## src/rtl/spi_pkg.sv

```systemverilog
// Shared types for the SPI slave core: FSM state encoding and command codes.
package spi_pkg;

    typedef enum logic [2:0] {
        IDLE      = 3'b000,
        READ_DATA = 3'b001,
        READ_ADD  = 3'b011,
        CHK_CMD   = 3'b111,
        WRITE     = 3'b100
    } spi_state_e;

    // Command field values in rx_data[DATA_W+1:DATA_W]; decoded by the memory side.
    localparam logic [1:0] WR_ADDR = 2'b00;
    localparam logic [1:0] WR_DATA = 2'b01;
    localparam logic [1:0] RD_ADDR = 2'b10;
    localparam logic [1:0] RD_DATA = 2'b11;

endpackage

```

## src/rtl/spi_miso_ser.sv

```systemverilog
// MISO load/shift serialiser: presents a loaded word MSB first, then drives 0.
module spi_miso_ser #(
    parameter int DATA_W = 8
) (
    input  logic              clk,
    input  logic              rst,
    input  logic              load,
    input  logic              clear,
    input  logic [DATA_W-1:0] data,
    output logic              miso,
    output logic              active,
    output logic              done
);

    localparam int REM_W = $clog2(DATA_W + 1);

    logic [DATA_W-1:0] shift_r;
    logic [REM_W-1:0]  rem_r;
    logic              loaded_r;

    // Shifting zeros in behind the word leaves miso at 0 once all bits are out.
    always_ff @(posedge clk) begin
        if (rst || clear) begin
            shift_r  <= '0;
            rem_r    <= '0;
            loaded_r <= 1'b0;
        end else if (load) begin
            shift_r  <= data;
            rem_r    <= REM_W'(DATA_W);
            loaded_r <= 1'b1;
        end else if (rem_r != '0) begin
            shift_r  <= {shift_r[DATA_W-2:0], 1'b0};
            rem_r    <= rem_r - REM_W'(1);
            loaded_r <= loaded_r;
        end else begin
            shift_r  <= shift_r;
            rem_r    <= rem_r;
            loaded_r <= loaded_r;
        end
    end

    assign miso   = shift_r[DATA_W-1];
    assign active = (rem_r != '0);
    assign done   = loaded_r & (rem_r == '0);

endmodule

```

## src/rtl/spi_slave_core.sv

```systemverilog
// SPI slave front end: receives (DATA_W+2)-bit command frames on MOSI and
// serialises one read-data word onto MISO per READ_DATA frame.
module spi_slave_core
    import spi_pkg::*;
#(
    parameter int DATA_W = 8
) (
    input  logic                clk,
    input  logic                rst,
    input  logic                ss_n,
    input  logic                mosi,
    output logic                miso,
    output logic [DATA_W+1:0]   rx_data,
    output logic                rx_valid,
    input  logic [DATA_W-1:0]   tx_data,
    input  logic                tx_valid,
    output logic                busy,
    output logic                frame_err
);

    localparam int F     = DATA_W + 2;
    localparam int CNT_W = $clog2(DATA_W + 3);
    localparam logic [CNT_W-1:0] CNT_FULL = CNT_W'(F);
    localparam logic [CNT_W-1:0] CNT_LAST = CNT_W'(F - 1);

    spi_state_e       state_r;
    spi_state_e       state_next;
    logic [CNT_W-1:0] cnt_r;
    logic [F-2:0]     shift_r;
    logic             rd_flag_r;

    logic data_st_s;
    logic sample_s;
    logic complete_s;
    logic abort_s;
    logic load_s;
    logic ser_active_s;
    logic ser_done_s;

    assign data_st_s = (state_r == WRITE) || (state_r == READ_ADD) || (state_r == READ_DATA);

    // Next-state decode and per-cycle datapath strobes; ss_n high always wins.
    always_comb begin
        state_next = state_r;
        sample_s   = 1'b0;
        complete_s = 1'b0;
        abort_s    = 1'b0;
        load_s     = 1'b0;
        if (ss_n) begin
            state_next = IDLE;
            abort_s    = data_st_s && ((cnt_r < CNT_FULL) || ser_active_s);
        end else begin
            sample_s   = (state_r == CHK_CMD) || (data_st_s && (cnt_r < CNT_FULL));
            complete_s = data_st_s && (cnt_r == CNT_LAST);
            load_s     = (state_r == READ_DATA) && (cnt_r == CNT_FULL) && tx_valid
                         && !ser_active_s && !ser_done_s;
            case (state_r)
                IDLE:    state_next = CHK_CMD;
                CHK_CMD: begin
                    if (mosi) begin
                        state_next = rd_flag_r ? READ_DATA : READ_ADD;
                    end else begin
                        state_next = WRITE;
                    end
                end
                WRITE, READ_ADD, READ_DATA: state_next = state_r;
                default: state_next = IDLE;
            endcase
        end
    end

    // State register and busy flag, both tracking the next state.
    always_ff @(posedge clk) begin
        if (rst) begin
            state_r <= IDLE;
            busy    <= 1'b0;
        end else begin
            state_r <= state_next;
            busy    <= (state_next != IDLE);
        end
    end

    // Bit counter, receive shifter, frame hand-off, abort pulse and read/write phase flag.
    always_ff @(posedge clk) begin
        if (rst) begin
            cnt_r     <= '0;
            shift_r   <= '0;
            rx_data   <= '0;
            rx_valid  <= 1'b0;
            frame_err <= 1'b0;
            rd_flag_r <= 1'b0;
        end else begin
            rx_valid  <= complete_s;
            frame_err <= abort_s;
            if (ss_n) begin
                cnt_r <= '0;
            end else if (sample_s) begin
                cnt_r <= cnt_r + CNT_W'(1);
            end else begin
                cnt_r <= cnt_r;
            end
            if (sample_s) begin
                shift_r <= {shift_r[F-3:0], mosi};
            end else begin
                shift_r <= shift_r;
            end
            if (complete_s) begin
                rx_data <= {shift_r, mosi};
            end else begin
                rx_data <= rx_data;
            end
            if (complete_s && (state_r == READ_ADD)) begin
                rd_flag_r <= 1'b1;
            end else if (complete_s && (state_r == READ_DATA)) begin
                rd_flag_r <= 1'b0;
            end else begin
                rd_flag_r <= rd_flag_r;
            end
        end
    end

    spi_miso_ser #(
        .DATA_W (DATA_W)
    ) u_miso_ser (
        .clk    (clk),
        .rst    (rst),
        .load   (load_s),
        .clear  (ss_n),
        .data   (tx_data),
        .miso   (miso),
        .active (ser_active_s),
        .done   (ser_done_s)
    );

endmodule

```

## config.mk

```make
export PLATFORM = asap7
export DESIGN_NAME = spi_slave_core
export DESIGN_NICKNAME = d
export VERILOG_FILES = /design/src/rtl/spi_pkg.sv /design/src/rtl/spi_miso_ser.sv /design/src/rtl/spi_slave_core.sv
export SDC_FILE = /design/constraint.sdc
export NUM_CORES = 1
export LEC_CHECK = 0
export ABC_CLOCK_PERIOD_IN_PS = 415
export BUFFER_PORTS_ARGS = -buffer_cell BUFx2_ASAP7_75t_R
export CORE_UTILIZATION = 55
export CORNER = TC
export CTS_CLUSTER_SIZE = 30
export DETAILED_ROUTE_END_ITERATION = 8
export PLACE_DENSITY_LB_ADDON = 0.3
export SYNTH_ARGS = -nofsm -noshare
export SYNTH_HDL_FRONTEND = slang
export SYNTH_SLANG_ARGS = --single-unit
export TNS_END_PERCENT = 100
```

## constraint.sdc

```tcl
# times in ps, capacitances in fF
create_clock -name clk -period 415 [get_ports clk]
set_clock_uncertainty 5 [all_clocks]
set_input_delay 41.5 -clock clk [delete_from_list [all_inputs] [get_ports clk]]
set_output_delay 41.5 -clock clk [all_outputs]
set_load 1 [all_outputs]
```

# Yosys cells after proc, flatten, opt, wreduce, memory -nomap -nowiden
# Index checks and enable logic that the tools add are counted.
# op_classes
bitwise	2
add_sub_neg	2
mux	13
n_lt_le_gt_ge	1
n_eq_ne	6
n_reduce_logical	26
# op_table
operator	count
$mux W8	2
$logic_and A1 B1 Y1	9
$pmux W3 S3	1
$eq A4 B4 Y1 const B	2
$mux W4	2
$eq A3 B3 Y1 const B	2
$mux W3	2
$reduce_or A2 Y1	3
$logic_or A1 B1 Y1	5
$mux W1	5
$add A4 B1 Y4 const B	1
$logic_not A4 Y1	1
$lt A4 B4 Y1 const B	1
$reduce_bool A2 Y1	2
$reduce_bool A4 Y1	1
$sub A4 B1 Y4 const B	1
$eq A3 B1 Y1 const B	1
$eq A3 B2 Y1 const B	1
$logic_not A3 Y1	1
$reduce_bool A3 Y1	1
$reduce_or A3 Y1	1
$logic_not A1 Y1	2
$mux W2	1
$and A1 B1 Y1	1
$not A1 Y1	1
# word_totals
out_inout_bits	14
inputBits	13
word_cells	62
reg_bits	43

# Depth between registers and ports, before layout
# Gate-level depths: netlist of run 1.
# depth
word_depth	8
mapped_depth	7
depth_no_buf	5

# By module
# Synthesis of run 1 repeated with hierarchy kept, for this count alone.
# unflattened
hier_cells	225
area_unflattened_um2	29.714
# modules_own_cells
module	n_inst	seq_area_each_um2	area_per_inst_um2	cells_per_inst
spi_slave_core	1	8.748	19.931	150
spi_miso_ser	1	3.791	9.783	75

# Worst setup path after synthesis of run 1
# No wires, ideal clock.
# synth_timing
path_type	reg2reg
start	register cnt_r[1]
end	register rx_data[1]
n_path_buf	1
path_slack_ps	162.6
arrival_ps	227.3
setup_time_ps	20.1
required_time_ps	389.9
period_less_slack_ps	252.4
stages_incl_launch_ff	7
cell_sequence	DFFHQNx1 -> INVx1 -> OR5x1 -> AO21x2 -> BUFx12f -> NAND2x1 -> OA211x2
# synth_between
elab_chain_cells	3
# synth_rtl
element	line	rtl
start, declared	spi_slave_core.sv:28	logic [CNT_W-1:0] cnt_r;
start signal, assigned	spi_slave_core.sv:98	cnt_r <= cnt_r + CNT_W'(1);
start signal, assigned	spi_slave_core.sv:100	cnt_r <= cnt_r;
$eq A4 B4 Y1	spi_slave_core.sv:54	complete_s = data_st_s && (cnt_r == CNT_LAST);
$logic_and A1 B1 Y1	spi_slave_core.sv:54	
$mux W1	spi_slave_core.sv:49	if (ss_n) begin
end signal, assigned	spi_slave_core.sv:108	rx_data <= {shift_r, mosi};
end signal, assigned	spi_slave_core.sv:110	rx_data <= rx_data;
end, declared	spi_slave_core.sv:13	output logic [DATA_W+1:0] rx_data,
# Every way passes these cells.
# A chain may end at the register's enable or synchronous reset.

# Final worst setup path of run 1
# Same ends and word-level chain as after synthesis.

==> flow_summary_export.csv, run 1 <==
group,metric,value,unit
detailed_routing,viasPerCell,6.13,
detailed_routing,wl,398,um
critical_path,startpoint_type,"flip-flop",
critical_path,critPathBufInv,1,
grt,grt_pass1_vias,1643,
floorplanning,ios,27,
sta,relSlewSlack,0.678,
yosys,yosysUniqueCellTypes,27,
detailed_routing,vias,1760,
sta,final_hold_viol_count,0,
power,p_total,227,uW
cells_and_area,nets,249,
yosys,synth-seq-cells,43,
min_path,hold_start,"rst",
power,leakage,27.8,nW
clock_network,htreeDepth,2,
yosys,yosysTopAreaCell,"DFFHQNx1",
critical_path,cp-end-kind,"flip-flop",
detailed_routing,drt_first_pass_iters,3,
grt,grt_pass1_wl,679,um
clock_network,cts_max_path_buffers,2,
placed_design,dp_slack,140,ps
sta,rsz0062_at_grt,"false",
yosys,syn_area,27.4,um^2
clock_network,path_clk_slew,43,ps
yosys,synth.yosys.seq_area_share,0.458,
sta,tightest_slew,103,ps
critical_path,path_max_fanout,21,
sta,finalSetupTns,0,ps
power,power_density,7330,nW/um^2
yosys,syn_nets,219,
placed_design,port_buffers,26,
floorplanning,fp-row-count,25,
critical_path,crit_required,455,ps
detailed_routing,ant_nets,0,
yosys,synth_top_area_frac,0.458,
grt,grt_max_degree,22,
floorplanning,die-area,82.0,um^2
critical_path,critPathArrivalTime,319,ps
detailed_routing,drc,0,
critical_path,cp-startpoint,"cnt_r[1]",
critical_path,path_cells,"INVx1 > OR5x1 > AO21x2 > NAND2x1 > OA211x2",
detailed_routing,drtIter0Drc,55,
cells_and_area,fill_cells,243,
clock_network,post_cts.repair.setup_buffers,0,
yosys,syn_avg_cell_area,0.133,um^2
yosys,synth_area_leaders,"DFFHQNx1, OA211x2, AOI21x1",
grt,grt.total_usage,0.0658,
clock_network,root_buffer,"BUFx2",
sta,slew_viol_final,0,
min_path,min_path_type,"input pin to flip-flop",
yosys,yosysWarnings,1,
critical_path,critPathMaxStageDelay,77,ps
clock_network,cts_resized,0,
cells_and_area,diodes,0,
clock_network,cts_tree,"done",
critical_path,r2r-start,"cnt_r[1]",
sta,worst_slack,136,ps
floorplanning,initial_utilization,0.578,
cells_and_area,drive_gt1_frac,0.321,
detailed_routing,drt-wirelength-per-cell,1.39,um
critical_path,rrSetupSlack,136,ps
critical_path,slowest_stage,"DFFHQNx1",
sta,finalCritPeriodShare,0.673,
cells_and_area,final_common_cell,"DFFHQNx1",
sta,fmax,3.58,GHz
cells_and_area,layout_common_cells,"DFFHQNx1, BUFx2, INVx1",
critical_path,cpLargestDelayFamily,"compound AO/OA/AOI/OAI gates",
outcome,status,"completed",
placed_design,place.gp.congestion,0.499,
critical_path,endpoint,"rx_data[1]",
critical_path,crit_cells,5,
placed_design,hpwl,284,um
power,vdd_drop_max,0.00171,V
flow_run,drv_cap,0,
sta,min_period,279,ps
clock_network,insertion_delay,56,ps
critical_path,path_class,"flip-flop to flip-flop",
cells_and_area,areaGrowthSynthToFinish,13.3,%
floorplanning,coreArea,47.4,um^2
floorplanning,die_h,9.06,um
critical_path,r2r-end,"rx_data[1]",
sta,setup_viol,0,
clock_network,clkSinkCount,43,
clock_network,cts_buffers,5,
grt,gr-total-overflow,0,
yosys,postSynthCellCount,206,
critical_path,ff2ff_path_depth,5,
floorplanning,die_w,9.06,um
clock_network,ctsHoldBuffers,8,
sequential cells by signal, summed over array words and instances (netlist names):
signal and cells:
state_r 3, frame_err 1, u_miso_ser.rem_r 4, cnt_r 4
u_miso_ser.shift_r 8, rd_flag_r 1, rx_data 10, rx_valid 1
u_miso_ser.loaded_r 1, busy 1, shift_r 9
cells in the mapped netlist (all sizes together):
cell type,instances
OA211,14
AO21,18
NAND2,14
BUF,11
OR2,2
NOR2,10
AOI221,1
INV,33
OAI21,6
AND2,7
OR5,2
AO22,3
OR4,1
XNOR2,2
OA21,6
AND4,2
AOI21,13
AO32,4
OR3,6
DFFHQN,43
AND3,8
worst register-to-register path, stage by stage (launching register included):
cell	delay, ps
DFFHQNx1	77
INVx1	19
OR5x1	52
AO21x2	59
NAND2x1	28
OA211x2	29
kinds of logic (layout without fill, tap and decap cells):
group	Yosys count	in the layout	share of synthesized area
AO/OA/AOI/OAI	65	65	0.260
flip-flops	43	43	0.458
XOR/XNOR	2	2	0.0117
buffers and inverters	44	75	0.0996
AND/OR/NAND/NOR	52	52	0.171
worst min-delay path by stage:
| stage | slack [ps] | end | cells after the start |
|---|---|---|---|
| after floorplan | 45 | u_miso_ser.shift_r[0] | 1 |
| after global placement | 49 | shift_r[8] | 1 |
| after detailed placement | 49 | shift_r[8] | 1 |
| after CTS | 7 | rx_valid | 2 |
| after global routing | 6 | rx_valid | 2 |
| final | 7 | rx_valid | 2 |
layout make-up:
class                      count  area, um^2  area share
multi-input combinational    119        12.1       0.391
clock buffer                   6       0.802      0.0259
timing repair buffer          34        2.48      0.0799
clock inverter                 2       0.146     0.00470
sequential                    43        12.5       0.404
inverter                      33        1.47      0.0475
tap                           50        1.46      0.0470
power by group:
| group | switching (mW) | total (mW) | internal [mW] |
|---|---|---|---|
| Combinational | 0.00966 | 0.0182 | 0.00854 |
| Clock | 0.0415 | 0.0796 | 0.0382 |
| Sequential | 0.00374 | 0.129 | 0.126 |
| Total | 0.0549 | 0.227 | 0.172 |
routing by layer:
layer / wire length [um] / up-vias / GRT usage
M1: - / 751 / -
M2: 168 / 906 / 0.150
M3: 177 / 83 / 0.121
M4: 39 / 20 / 0.0326
M5: 12 / 0 / 0.0200
M6: 0 / 0 / 0
M7: 0 / - / 0
through the flow:
step	hold WS, ps	std cells	cell area (um^2)	util
floorplan	44.7	206	27.4	-
global placement	48.9	271	29.5	0.622
detailed placement	48.8	271	29.5	0.622
CTS	6.69	287	31.0	0.654
global route	5.56	287	31.0	0.654
finish	7.27	287	31.0	0.654
(Power assumes the default switching activity.)
==> run 2, diff against run 1 <==
--- a/config.mk
+++ b/config.mk
@@ -5,9 +5,9 @@
 export SDC_FILE = /design/constraint.sdc
 export NUM_CORES = 1
 export LEC_CHECK = 0
-export ABC_CLOCK_PERIOD_IN_PS = 415
+export ABC_CLOCK_PERIOD_IN_PS = 230
 export BUFFER_PORTS_ARGS = -buffer_cell BUFx2_ASAP7_75t_R
-export CORE_UTILIZATION = 55
+export CORE_UTILIZATION = 52
 export CORNER = TC
 export CTS_CLUSTER_SIZE = 30
 export DETAILED_ROUTE_END_ITERATION = 8
==> constraint.sdc (replaced) <==
# times in ps, capacitances in fF
create_clock -name clk -period 230 [get_ports clk]
set_clock_uncertainty 5 [all_clocks]
set_input_delay 23 -clock clk [delete_from_list [all_inputs] [get_ports clk]]
set_output_delay 23 -clock clk [all_outputs]
set_load 1 [all_outputs]
==> run 2 against run 1 <==
Against the previous run: the run now ends with negative setup slack unresolved; worst hold slack got worse by 3.5 ps; design area increased by 13%; fmax increased by 16%; sequential share of layout area decreased by 4.7 points; clock power increased by 27%; highest routed layer unchanged; sequential power increased by 80%; global-route usage decreased by 0.12 points; final cell count increased by 17%; sequential cell count unchanged.
==> flow_summary_export.csv, run 2 (synthesis results as in run 1) <==
group,metric,value,unit
critical_path,r2r-end,"rx_data[5]",
grt,grt_max_degree,14,
floorplanning,fp-row-count,26,
outcome,status,"complete, but fails checks",
sta,final_hold_viol_count,0,
detailed_routing,wl_m3,216,um
sta,setup_viol,22,
placed_design,hpwl,311,um
floorplanning,die-area,85.7,um^2
critical_path,ff2ff_path_depth,6,
detailed_routing,drc,0,
critical_path,cp-startpoint,"cnt_r[1]",
clock_network,htreeDepth,2,
sta,min_period,242,ps
detailed_routing,drt-wirelength-per-cell,1.30,um
cells_and_area,final_common_cell,"BUFx2",
cells_and_area,regArea,12.5,um^2
critical_path,rrSetupSlack,-12,ps
floorplanning,initial_utilization,0.543,
clock_network,cts_buffers,5,
cells_and_area,areaGrowthSynthToFinish,28.2,%
critical_path,path_max_fanout,5,
cells_and_area,largest_reg_flops,10,
placed_design,placed_area,32.2,um^2
power,power_density,10800,nW/um^2
sta,tightest_slew,78.0,ps
detailed_routing,wl_m2,179,um
floorplanning,ios,27,
sta,finalCritPeriodShare,1.05,
sta,slew_viol_final,0,
detailed_routing,vias,1943,
sta,relSlewSlack,0.756,
grt,grt_pass1_wl,742,um
cells_and_area,utilization,0.696,
cells_and_area,multiInputGateArea,12.2,um^2
critical_path,critPathArrivalTime,280,ps
floorplanning,coreArea,50.4,um^2
critical_path,endpoint,"rx_data[5]",
grt,grt_pass1_vias,1833,
clock_network,path_clk_slew,40,ps
sta,worst_slack,-11.9,ps
min_path,min_delay_path_depth,4,
cells_and_area,nets,295,
power,leakage,35.9,nW
clock_network,root_buffer,"BUFx2",
cells_and_area,drive_gt1_frac,0.438,
detailed_routing,wl,434,um
floorplanning,die_h,9.26,um
placed_design,place.gp.congestion,0.514,
sta,fmax,4.13,GHz
min_path,min_path_type,"input pin to flip-flop",
power,vdd_drop_max,0.00311,V
cells_and_area,layout_common_cells,"BUFx2, DFFHQNx1, INVx1",
floorplanning,die_w,9.26,um
grt,gr-total-overflow,0,
critical_path,startpoint_type,"flip-flop",
outcome,violations,"negative setup slack",
sta,rsz0062_at_grt,"true",
sta,hold_slack,3.79,ps
grt,grt.total_usage,0.0646,
critical_path,crit_required,268,ps
cells_and_area,diodes,0,
cells_and_area,design_area,35.1,um^2
critical_path,path_class,"flip-flop to flip-flop",
detailed_routing,drtIter0Drc,36,
clock_network,clkSinkCount,43,
critical_path,r2r-start,"cnt_r[1]",
clock_network,insertion_delay,54,ps
flow_run,drv_cap,0,
clock_network,cts_tree,"done",
detailed_routing,viasPerCell,5.80,
cells_and_area,largest_register,"rx_data",
detailed_routing,wl_m4,29,um
critical_path,cp-end-kind,"flip-flop",
placed_design,dp_slack,-10.9,ps
clock_network,cts_max_path_buffers,2,
cells_and_area,largest_registers,"rx_data (10), shift_r (9), u_miso_ser.shift_r (8)",
placed_design,port_buffers,26,
cells_and_area,fill_cells,246,
detailed_routing,ant_nets,0,
detailed_routing,drt_first_pass_iters,2,
==> run 2: changes by cell type in the layout (fill, tap and decap cells not counted), sizes merged <==
cell and change:
BUF +46
==> run 2: area by class of cell <==
cell class | count | area share
Clock buffer | 6 | 0.0125
Clock inverter | 2 | 0.00415
Inverter | 33 | 0.0419
Multi-Input combinational cell | 119 | 0.349
Sequential cell | 43 | 0.357
Tap cell | 52 | 0.0432
Timing Repair Buffer | 80 | 0.192
==> run 2: metal layers <==
layer / track usage / part of all wire / up-vias
M1: - / - / 843
M3: 0.136 / 0.50 / 72
M7: 0 / 0 / -
M4: 0.0236 / 0.067 / 12
M6: 0 / 0 / 0
M5: 0.0192 / 0.018 / 0
M2: 0.134 / 0.41 / 1016
==> run 2: repair_timing <==
item,in CTS,in global routing
hold endpoints to repair,13,0
setup buffers,8,0
cloned,0,1
setup endpoints to repair,31,31
resized for setup,2,1
pin swaps,7,18
hold buffers,18,0
==> run 2: how the worst min path moves through the flow <==
stage	start	end	slack (ps)
after global placement	tx_data[7]	u_miso_ser.shift_r[7]	43
after floorplan	tx_data[0]	u_miso_ser.shift_r[0]	26
after detailed placement	tx_data[7]	u_miso_ser.shift_r[7]	43
after CTS	rst	shift_r[8]	3
final	rst	shift_r[8]	4
after global routing	rst	shift_r[8]	1
==> run 2: through the flow <==
| stage | power (mW) | instances | TNS [ps] |
|---|---|---|---|
| final | 0.378 | 335 | -171 |
| after global routing | 0.387 | 335 | -349 |
| after detailed placement | 0.282 | 300 | -195 |
| after global placement | 0.282 | 300 | -220 |
| after floorplan | 0.270 | 206 | -284 |
| after CTS | 0.379 | 334 | -171 |
==> run 2: power breakdown <==
part / internal (mW) / switching [mW]
Clock: 0.0301 / 0.0705
Sequential: 0.227 / 0.00480
Combinational: 0.0239 / 0.0218
==> run 2: worst max-delay path, cell delays in order (launching register included) <==
cell	delay, ps
DFFHQNx1	62
INVx1	15
OR5x1	48
AO21x2	37
BUFx6f	24
NAND2x1	11
OA211x2	28
